$ cat src/rtl/mux16bit_821_if.sv
// Bus bundle for the registered 8-to-1 read-port selector:
// eight 16-bit data words, three discrete select bits and the registered result.
interface mux16bit_821_if;
    logic [15:0] A0, A1, A2, A3, A4, A5, A6, A7;
    logic        s0, s1, s2;
    logic [15:0] Y;

    modport master (output A0, A1, A2, A3, A4, A5, A6, A7, s0, s1, s2, input Y);
    modport slave  (input  A0, A1, A2, A3, A4, A5, A6, A7, s0, s1, s2, output Y);
endinterface

$ cat src/rtl/mux16bit_821.sv
// Registered 8-to-1 mux of 16-bit words for the register-file read port.
// Y reloads every clock with A[{s2,s1,s0}]; async active-low reset clears Y.
module mux16bit_821 (
    input  logic          clk,
    input  logic          rst_n,
    mux16bit_821_if.slave bus
);
    logic [7:0][15:0] a;
    logic [2:0]       sel;
    logic [15:0]      nxt;
    logic [15:0]      y_q;

    // Pack so that a[i] is Ai; s2 is the select MSB.
    assign a   = {bus.A7, bus.A6, bus.A5, bus.A4, bus.A3, bus.A2, bus.A1, bus.A0};
    assign sel = {bus.s2, bus.s1, bus.s0};

    always_comb begin
        nxt = a[sel];
    end

    always_ff @(posedge clk or negedge rst_n) begin
        if (!rst_n) y_q <= 16'h0000;
        else        y_q <= nxt;
    end

    assign bus.Y = y_q;
endmodule

$ cat src/flat_wrapper.sv
// flat-port wrapper written by rule: the top's interface ports become plain ports
module mux16bit_821_flat 
  (clk, rst_n, bus_A0, bus_A1, bus_A2, bus_A3, bus_A4, bus_A5, bus_A6, bus_A7, bus_s0, bus_s1, bus_s2, bus_Y);
  mux16bit_821_if bus_i ();
  input  logic clk;
  input  logic rst_n;
  input wire logic [$bits(bus_i.A0)-1:0] bus_A0;
  input wire logic [$bits(bus_i.A1)-1:0] bus_A1;
  input wire logic [$bits(bus_i.A2)-1:0] bus_A2;
  input wire logic [$bits(bus_i.A3)-1:0] bus_A3;
  input wire logic [$bits(bus_i.A4)-1:0] bus_A4;
  input wire logic [$bits(bus_i.A5)-1:0] bus_A5;
  input wire logic [$bits(bus_i.A6)-1:0] bus_A6;
  input wire logic [$bits(bus_i.A7)-1:0] bus_A7;
  input wire logic [$bits(bus_i.s0)-1:0] bus_s0;
  input wire logic [$bits(bus_i.s1)-1:0] bus_s1;
  input wire logic [$bits(bus_i.s2)-1:0] bus_s2;
  output wire logic [$bits(bus_i.Y)-1:0] bus_Y;
  assign bus_i.A0 = bus_A0;
  assign bus_i.A1 = bus_A1;
  assign bus_i.A2 = bus_A2;
  assign bus_i.A3 = bus_A3;
  assign bus_i.A4 = bus_A4;
  assign bus_i.A5 = bus_A5;
  assign bus_i.A6 = bus_A6;
  assign bus_i.A7 = bus_A7;
  assign bus_i.s0 = bus_s0;
  assign bus_i.s1 = bus_s1;
  assign bus_i.s2 = bus_s2;
  assign bus_Y = bus_i.Y;
  mux16bit_821 u_core (.clk(clk), .rst_n(rst_n), .bus(bus_i));
endmodule
$ cat config.mk
export PLATFORM = asap7
export DESIGN_NAME = mux16bit_821_flat
export DESIGN_NICKNAME = d
export VERILOG_FILES = /design/src/rtl/mux16bit_821_if.sv /design/src/rtl/mux16bit_821.sv /design/src/flat_wrapper.sv
export SDC_FILE = /design/constraint.sdc
export NUM_CORES = 1
export LEC_CHECK = 0
export BUFFER_PORTS_ARGS = -buffer_cell BUFx3_ASAP7_75t_R
export CAP_MARGIN = 20
export CORE_AREA = 2 2 10.4 10.6
export CORNER = BC
export CTS_BUF_LIST = BUFx8_ASAP7_75t_R
export DETAILED_ROUTE_END_ITERATION = 8
export DIE_AREA = 0 0 12.4 12.6
export GPL_TIMING_DRIVEN = 0
export PLACE_DENSITY = 0.75
export SLEW_MARGIN = 0
export SYNTH_ARGS = -nofsm -noshare
export SYNTH_HDL_FRONTEND = slang
export SYNTH_SLANG_ARGS = --single-unit
$ cat constraint.sdc
# times in ps, capacitances in fF
create_clock -name clk -period 140 [get_ports clk]
set_input_delay 28 -clock clk [delete_from_list [all_inputs] [get_ports clk]]
set_output_delay 28 -clock clk [all_outputs]
set_load 0.5 [all_outputs]
==> results of run 1 <==
[layout by cell type, fill, tap and decap left out]
| master | n |
|---|---|
| BUFx8 | 3 |
| INVx1 | 33 |
| OA211x2 | 16 |
| NOR2x1 | 2 |
| AOI211x1 | 16 |
| TIEHIx1 | 16 |
| BUFx3 | 149 |
| DFFASRHQNx1 | 16 |
| BUFx12f | 1 |
| AOI21x1 | 16 |
| BUFx6f | 2 |
| AND2x2 | 18 |
| NAND2x1 | 80 |
| BUFx2 | 14 |
| INVx3 | 1 |
| AO33x2 | 16 |
[per-stage QoR]
| stage | setup slack [ps] | TNS (ps) | cells | hold slack (ps) | utilization (%) |
|---|---|---|---|---|---|
| 4_1_cts | 17.5 | 0 | 461 | 7.27 | 61.5 |
| 5_1_grt | 12.5 | 0 | 461 | 7.17 | 61.5 |
| 2_1_floorplan | 1.14 | 0 | 248 | 11.1 | - |
| 3_5_place_dp | -16.7 | -189 | 457 | 32.0 | 60.7 |
| 3_3_place_gp | -16.5 | -190 | 457 | 32.1 | 60.7 |
| 6_report | 16.0 | 0 | 461 | 6.06 | 61.5 |
[worst paths after layout]
check                              endpoint  slack, ps
worst max-delay path        u_core.bus.Y[9]         16
worst min-delay path       u_core.bus.Y[15]          6
max in group asynchronous   u_core.bus.Y[5]        123
min in group clk           u_core.bus.Y[12]         13
[metal layers]
| layer | routed length, µm | track usage [%] | up-vias |
|---|---|---|---|
| M1 | - | - | 1106 |
| M2 | 364 | 15.4 | 1348 |
| M3 | 370 | 11.8 | 226 |
| M4 | 151 | 4.25 | 73 |
| M5 | 105 | 4.88 | 2 |
| M6 | 0 | 0 | 0 |
| M7 | 0 | 0 | - |
[cell type report]
class / instances / area share [%]
multi-input combinational: 164 / 41.1
timing repair buffer: 148 / 30.2
sequential: 16 / 14.2
inverter: 34 / 3.54
buffer: 18 / 3.91
tap: 62 / 4.22
tie: 16 / 1.63
clock buffer: 3 / 1.23
[what timing repair did]
| item | CTS | global route |
|---|---|---|
| endpoints found under the hold margin | 16 | 0 |
| hold buffers | 1 | 0 |
| setup buffers | 0 | 0 |
[logic make-up (layout without fill, tap and decap cells)]
| family | Yosys count | after routing | synth area share [%] |
|---|---|---|---|
| AO/OA/AOI/OAI | 64 | 64 | 32.9 |
| buffers and inverters | 52 | 203 | 11.9 |
| flip-flops | 16 | 16 | 22.5 |
| other | 1 | 16 | 0.163 |
| AND/OR/NAND/NOR | 100 | 100 | 32.5 |
[critical path: cells and delay by family]
| family | cells | cell delay (ps) |
|---|---|---|
| buffers and inverters | 3 | 44 |
| AND/OR/NAND/NOR | 1 | 22 |
| AO/OA/AOI/OAI | 2 | 47 |
[where the power goes]
part / switching, mW / internal [mW] / leakage [nW] / total (mW)
Clock: 0.0537 / 0.0971 / 0.457 / 0.151
Combinational: 0.139 / 0.197 / 23.2 / 0.336
Sequential: 0.00603 / 0.173 / 1.93 / 0.179
Total: 0.199 / 0.467 / 25.6 / 0.666
==> run metrics, run 1 <==
count of cells resized by post-cts repair=0; Final min period=124 ps; drt via density=5.98; CP cell instances=BUFx3 -> INVx1 -> AND2x2 -> BUFx2 -> AO33x2 -> AOI211x1; boundary pin count=roughly 150; most frequent cells after synthesis=NAND2x1 (80), INVx1 (33), AND2x2 (18); FF/Latch Area=6.07 µm²; initial core utilization=38.7%; fin. max-slew vios=0; critical path endpoint category=flop; max reg flops=16; Synth area leaders=NAND2x1 (26%), DFFASRHQNx1 (23%), AOI211x1 (10%); dpl hpwl=between 800 and 900 µm; Data required, critical path=between 150 and 200 ps; Root Driver=BUFx8; Core ar.=a little under 70 µm²; Final GP Congestion=0.564; total grt overflow=0; Final Hold Fails=0; Async SR Flop Fraction=between 90% and 100%; count leader, synth=NAND2x1; startpoint types=input port; final WL=between 900 and 1000 µm; Leak Pwr=between 20 and 30 nW; share of cells above drive strength 1=55.1%; Slew HR=between 80% and 90%; Synth Register Bits=16; Power Dens Cells=~16,000 mW/mm²; Max VDD drop=roughly 0.0048 V; Tightest Hold Check Type=in2async; via count=around 2.8k; status=complete, no violations; Synth Cell Area=26.9 µm²; Yosys Warn Count=1; CTS clk-pin slew, worst paths=10 ps; prevailing post-synth register cell=DFFASRHQNx1; first-pass GRT wire length=roughly 1400 µm; Setup crit start=bus_s1; CTS buffer count=3; drt pass-1 iters=4; Final Cell Area=around 43 µm²; Mean Syn Cell Area=around 0.12 µm²; Setup-failing EPs final=0; post-synthesis sequential area ratio=about 23%; initial DRC count=between 70 and 80; Antenna Nets Post-Route=0; Die Footprint=between 150 and 200 µm²; Layout area overhead=59.2%; Multi-input gate area=about 18 µm²; Clock H-tree levels=1; DP Area=~42 µm²; Nets=~530; die height=12.6 µm; area fraction of the dominant cell type after synthesis=about a quarter; TritonCTS clock tree=done; Fmax=approximately 8.1 GHz; crit path max fanout=10; Period Utilization, post-route=88.6%; # DRC=0; RSZ-0062 raised after global routing=false; Tightest Pin Transition=48.1 ps; DIE WIDTH=between 10 and 15 µm; Total GRT Usage=under 10%; CTS max path bufs=2; Placement Rows=31; slowest CP cell=AO33x2; wire per inst=2.15 µm; dominant cell type by area after synthesis=NAND2x1; fill cell count=420; IO Port Bufs=between 100 and 150; CP arrival=approximately 140 ps; diode count=0; Worst path max stage delay=35 ps; worst setup path class=in2reg; TritonCTS Sinks=16; pin count of the biggest net entering global routing=17; PnR Total Power=about 0.67 mW; number of global-route vias before repair=2,674; post-synthesis cell count=233; max cap viols=0; Netlist cell types=15
No activity file was read; power rests on OpenSTA's default activity.
==> inputs of run 2 (changes only) <==
--- a/config.mk
+++ b/config.mk
@@ -14,7 +14,8 @@
 export DIE_AREA = 0 0 12.4 12.6
 export GPL_TIMING_DRIVEN = 0
 export PLACE_DENSITY = 0.75
-export SLEW_MARGIN = 0
+export REMOVE_ABC_BUFFERS = 1
+export SLEW_MARGIN = 30
 export SYNTH_ARGS = -nofsm -noshare
 export SYNTH_HDL_FRONTEND = slang
 export SYNTH_SLANG_ARGS = --single-unit
==> run metrics, run 2 (synthesized netlist as in run 1, its figures left out) <==
status=complete, no violations; DIE WIDTH=about 12 µm; Worst path max stage delay=approximately 30 ps; initial DRC count=59; Setup WS pre-CTS=-82.2 ps; die height=approximately 13 µm; Internal=0.497 mW; CTS max path bufs=2; commonest cells after routing, fill and taps aside=BUFx3 (148), NAND2x1 (80), INVx1 (33); critical path endpoint category=flop; Layout area overhead=60.0%; wire per inst=2.09 µm; Max VDD drop=around 0.0046 V; CP cell instances=BUFx4f -> BUFx16f -> BUFx16f -> NAND2x1 -> AO33x2 -> AOI211x1; max reg flops=16; clock power share=a little over a quarter; TritonCTS clock tree=done; commonest non-fill, non-tap cell in the layout=BUFx3; Data required, critical path=about 160 ps; Power Dens Cells=16,300 mW/mm²; number of global-route vias before repair=about 2.7k; slowest CP cell=AO33x2; Tightest Hold Check Type=in2async; Die Footprint=roughly 160 µm²; Root Driver=BUFx8; Layout Utilization=a little over 60%; diode count=0; Fmax=between 7 and 8 GHz; DP Area=41.3 µm²; Largest delay share family, worst path=buffers and inverters; drt via density=approximately 6.0; share of cells above drive strength 1=a little over half; fill cell count=between 400 and 500; CTS clk-pin slew, worst paths=between 10 and 15 ps; IO Port Bufs=148; cell mode on critical path=BUFx16f; TritonCTS Sinks=16; final WL=about 940 µm; max cap viols=0; worst setup path class=in2reg; Clock H-tree levels=1; Seq pwr share=between 20% and 30%; Setup-failing EPs final=0; Final min period=around 140 ps; boundary pin count=~150; Core ar.=69.6 µm²; CTS buffer count=3; fin. max-slew vios=0; first-pass GRT wire length=roughly 1400 µm; Sw Ratio=between 20% and 30%; Final GP Congestion=0.533; Placement Rows=31; Nets=522; RSZ-0062 raised after global routing=false; Psw=approximately 0.2 mW; Final Cell Area=roughly 43 µm²; Tightest Pin Transition=about 120 ps; fin worst setup slack=between 3 and 4 ps; dpl hpwl=757 µm; initial core utilization=about two fifths; Slew HR=around 63%; Antenna Nets Post-Route=0; Total GRT Usage=6.98%; via count=roughly 2.7k; # DRC=0; Period Utilization, post-route=between 90% and 100%; Crit path buffers/inverters=3; startpoint types=input port; drt pass-1 iters=4; CP arrival=~160 ps; Final Hold Fails=0; Logic pwr share=47.3%; pin count of the biggest net entering global routing=41; crit path max fanout=40; Leak Pwr=about 26 nW; total grt overflow=0
[run 2: cell count changes in the layout (fill, tap and decap cells not counted), moves of 2 or more]
cell | previous run | this run
BUFx6f | 2 | 0
BUFx8 | 3 | 5
BUFx16f | 0 | 2
BUFx2 | 14 | 1
[run 2: cell type report]
type                    instances  area (µm²)  share of cell area [%]
well taps                      62        1.81                    4.20
multi-input cells             164        17.6                    40.9
tie cells                      16       0.700                    1.62
repair buffers                153        14.0                    32.4
clock buffers                   4       0.700                    1.62
inverters                      34        1.88                    4.37
repair inverters                1       0.350                   0.812
flip-flops and latches         16        6.07                    14.1
[run 2: worst paths after layout]
path	from	end	slack, ps	depth (start not counted)
setup / recovery	bus_s0	u_core.bus.Y[2]	4	6
hold / removal	rst_n	u_core.bus.Y[6]	6	2
min in group clk	bus_A2[14]	u_core.bus.Y[14]	11	3
max in group asynchronous	rst_n	u_core.bus.Y[7]	122	2
[run 2: layer usage]
metal	wire, µm	up-vias	part of all wire (%)	GRT usage (%)
M1	-	1083	-	-
M6	0	0	0	0
M7	0	-	0	0
M2	317	1313	34	12.9
M4	125	88	13	3.63
M3	367	203	39	12.1
M5	131	0	14	6.08
[run 2: what timing repair did]
item	in CTS	in global routing
pin swaps	0	0
resized for setup	18	1
setup endpoints to repair	16	13
setup buffers	0	1
hold buffers	1	0
cloned	1	1
hold endpoints to repair	16	0
[run 2: metrics by stage]
step	TNS (ps)	hold WS, ps	total power, mW	instances
3_3_place_gp	-2301	31.4	0.504	440
6_report	0	5.77	0.703	450
4_1_cts	0	7.59	0.705	448
2_1_floorplan	-58.4	11.1	0.312	230
5_1_grt	0	8.67	0.727	450
3_5_place_dp	-1274	31.6	0.510	442
[run 2: power groups by stage]
stage | clock network, mW | registers (mW) | logic [mW]
finish | 0.192 | 0.179 | 0.332
global route | 0.198 | 0.180 | 0.349
CTS | 0.194 | 0.179 | 0.332
detailed placement | 0 | 0.182 | 0.328
global placement | 0 | 0.182 | 0.322
floorplan | 0 | 0.181 | 0.131
==> inputs of run 3 (changes only) <==
--- a/config.mk
+++ b/config.mk
@@ -5,15 +5,16 @@
 export SDC_FILE = /design/constraint.sdc
 export NUM_CORES = 1
 export LEC_CHECK = 0
+export ABC_AREA = 1
 export BUFFER_PORTS_ARGS = -buffer_cell BUFx3_ASAP7_75t_R
 export CAP_MARGIN = 20
-export CORE_AREA = 2 2 10.4 10.6
+export CORE_AREA = 2 2 11.6 11.8
 export CORNER = BC
 export CTS_BUF_LIST = BUFx8_ASAP7_75t_R
 export DETAILED_ROUTE_END_ITERATION = 8
-export DIE_AREA = 0 0 12.4 12.6
+export DIE_AREA = 0 0 13.6 13.8
 export GPL_TIMING_DRIVEN = 0
-export PLACE_DENSITY = 0.75
+export PLACE_DENSITY = 0.71
 export REMOVE_ABC_BUFFERS = 1
 export SLEW_MARGIN = 30
 export SYNTH_ARGS = -nofsm -noshare
==> run metrics, run 3 <==
Final Hold Fails=0; max reg flops=16; Data required, critical path=160 ps; drt via density=slightly below 6; fin. max-slew vios=0; max cap viols=0; Setup-failing EPs final=0; Period Utilization, post-route=92.9%; Slew HR=between 70 and 80%; Root Driver=BUFx8; Power Dens Cells=around 16,000 mW/mm²; commonest non-fill, non-tap cell in the layout=BUFx3; RSZ-0062 raised after global routing=false; first-pass GRT wire length=1620 µm; boundary pin count=149; dominant cell type by area after synthesis=NOR2x1; status=complete, no violations; Fmax=between 7 and 8 GHz; Layout Utilization=a little under three fifths; Clock H-tree levels=1; wire per inst=roughly 2.1 µm; Layout area overhead=43.0%; clock power share=about a quarter; Internal=0.513 mW; prevailing post-synth register cell=DFFASRHQNx1; # DRC=0; placed cells=roughly 500; Logic pwr share=between 50% and 60%; worst setup path class=in2reg; post-synthesis sequential area ratio=between 15 and 20%; Psw=0.292 mW; number of global-route vias before repair=~3k; most frequent cells after synthesis=NOR2x1 (128), OAI21x1 (96), DFFASRHQNx1 (16), INVx1 (16), NOR2x2 (16); Netlist cell types=13; Placement Rows=35; critical path endpoint category=flop; commonest cells after routing, fill and taps aside=BUFx3 (148), NOR2x1 (128), OAI21x1 (96); Final min period=approximately 130 ps; via count=~3.1k; count leader, synth=NOR2x1; Nets=590; startpoint types=input port; CTS buffer count=3; die height=between 10 and 15 µm; Tightest Hold Check Type=in2async; CTS clk-pin slew, worst paths=11 ps; diode count=0; IO Port Bufs=148; initial core utilization=40.1%; fin worst setup slack=9.97 ps; post-synthesis cell count=299; fin cells=526; initial DRC count=21; TritonCTS Sinks=16; Tightest Pin Transition=about 86 ps; Yosys Warn Count=1; area fraction of the dominant cell type after synthesis=between 30% and 40%; Mean Syn Cell Area=~0.12 µm²; Synth Register Bits=16; CP arrival=roughly 150 ps; pin count of the biggest net entering global routing=35; dpl hpwl=between 800 and 900 µm; Synth area leaders=NOR2x1 (31%), OAI21x1 (31%), DFFASRHQNx1 (17%); Core ar.=approximately 90 µm²; Leak Pwr=about 28 nW; CTS max path bufs=2; crit path max fanout=18; Die Footprint=approximately 190 µm²; Seq pwr share=21.7%; Max VDD drop=0.00461 V; Fin Hold WS=~6.7 ps; final WL=~1100 µm; Total GRT Usage=around 6.8%; total grt overflow=0; Sw Ratio=between 30% and 40%; Async SR Flop Fraction=100%; Setup crit start=bus_s0; TritonCTS clock tree=done; Synth Cell Area=~36 µm²; Setup WS pre-CTS=-87.6 ps; drt pass-1 iters=2; Antenna Nets Post-Route=0; Final GP Congestion=around 0.54; share of cells above drive strength 1=between 40% and 50%; DIE WIDTH=13.6 µm
run 3: cell count changes after synthesis, moves of 6 or more:
cell | previous run | this run
NOR2x1 | 2 | 128
AOI211x1 | 16 | 0
AOI21x1 | 16 | 0
BUFx12f | 1 | 10
AND2x2 | 18 | 0
OA211x2 | 16 | 0
BUFx4f | 0 | 6
NAND2x1 | 80 | 0
INVx1 | 33 | 16
BUFx2 | 13 | 0
NOR2x2 | 0 | 16
OAI21x1 | 0 | 96
AO33x2 | 16 | 0
run 3: per-layer routing:
layer	routed length, µm	GRT usage, %
M2	367	13.7
M3	430	11.0
M4	169	4.63
M5	119	4.70
M6	0	0
M7	0	0
run 3: power by group through the flow:
stage | clock network, mW | registers (mW) | logic (mW)
5_1_grt | 0.202 | 0.175 | 0.457
4_1_cts | 0.197 | 0.175 | 0.436
3_5_place_dp | 0 | 0.178 | 0.422
2_1_floorplan | 0 | 0.177 | 0.197
6_report | 0.193 | 0.175 | 0.437
3_3_place_gp | 0 | 0.177 | 0.415
run 3: through the flow:
stage,setup TNS (ps),power (mW),area (µm²)
4_1_cts,0,0.807,51.0
2_1_floorplan,0,0.374,32.5
5_1_grt,0,0.834,51.5
6_report,0,0.805,51.5
3_5_place_dp,-1374,0.600,48.1
3_3_place_gp,-2398,0.593,47.5
run 3: worst max-delay path by stage:
| stage | cells past startpoint | to | slack [ps] |
|---|---|---|---|
| after global routing | 7 | u_core.bus.Y[0] | 4 |
| after floorplan | 5 | u_core.bus.Y[0] | 7 |
| after CTS | 6 | u_core.bus.Y[8] | 0.07 |
| after detailed placement | 7 | u_core.bus.Y[3] | -88 |
| final | 7 | u_core.bus.Y[0] | 10 |
| after global placement | 6 | u_core.bus.Y[14] | -153 |
run 3: final cells by class:
class / instances / area, µm²
clock buffers: 4 / 0.700
repair inverters: 4 / 1.25
multi-input cells: 240 / 24.7
repair buffers: 157 / 14.6
tie cells: 16 / 0.700
well taps: 70 / 2.04
fillers: 510 / 38.4
flip-flops and latches: 16 / 6.07
inverters: 19 / 1.40
run 3: what timing repair did:
action / CTS / global route
gates resized for setup: 34 / 4
cloned: 5 / 0
setup buffers: 0 / 5
setup endpoints to repair: 16 / 16
hold buffers: 1 / 0
hold endpoints to repair: 16 / 0
run 3: critical path, stage by stage:
cell	delay, ps
BUFx6f	20
BUFx16f	24
BUFx6f	23
OAI21x1	9
OAI21x1	12
NOR2x1	13
NOR2x2	7
run 3: logic make-up after synthesis:
kind of cell	after synthesis	share of synthesized area, %
AOI/OAI and AO/OA	96	31.1
buffers and inverters	42	14.3
DFF	16	16.9
other	1	0.122
and+or+nand+nor	144	37.6
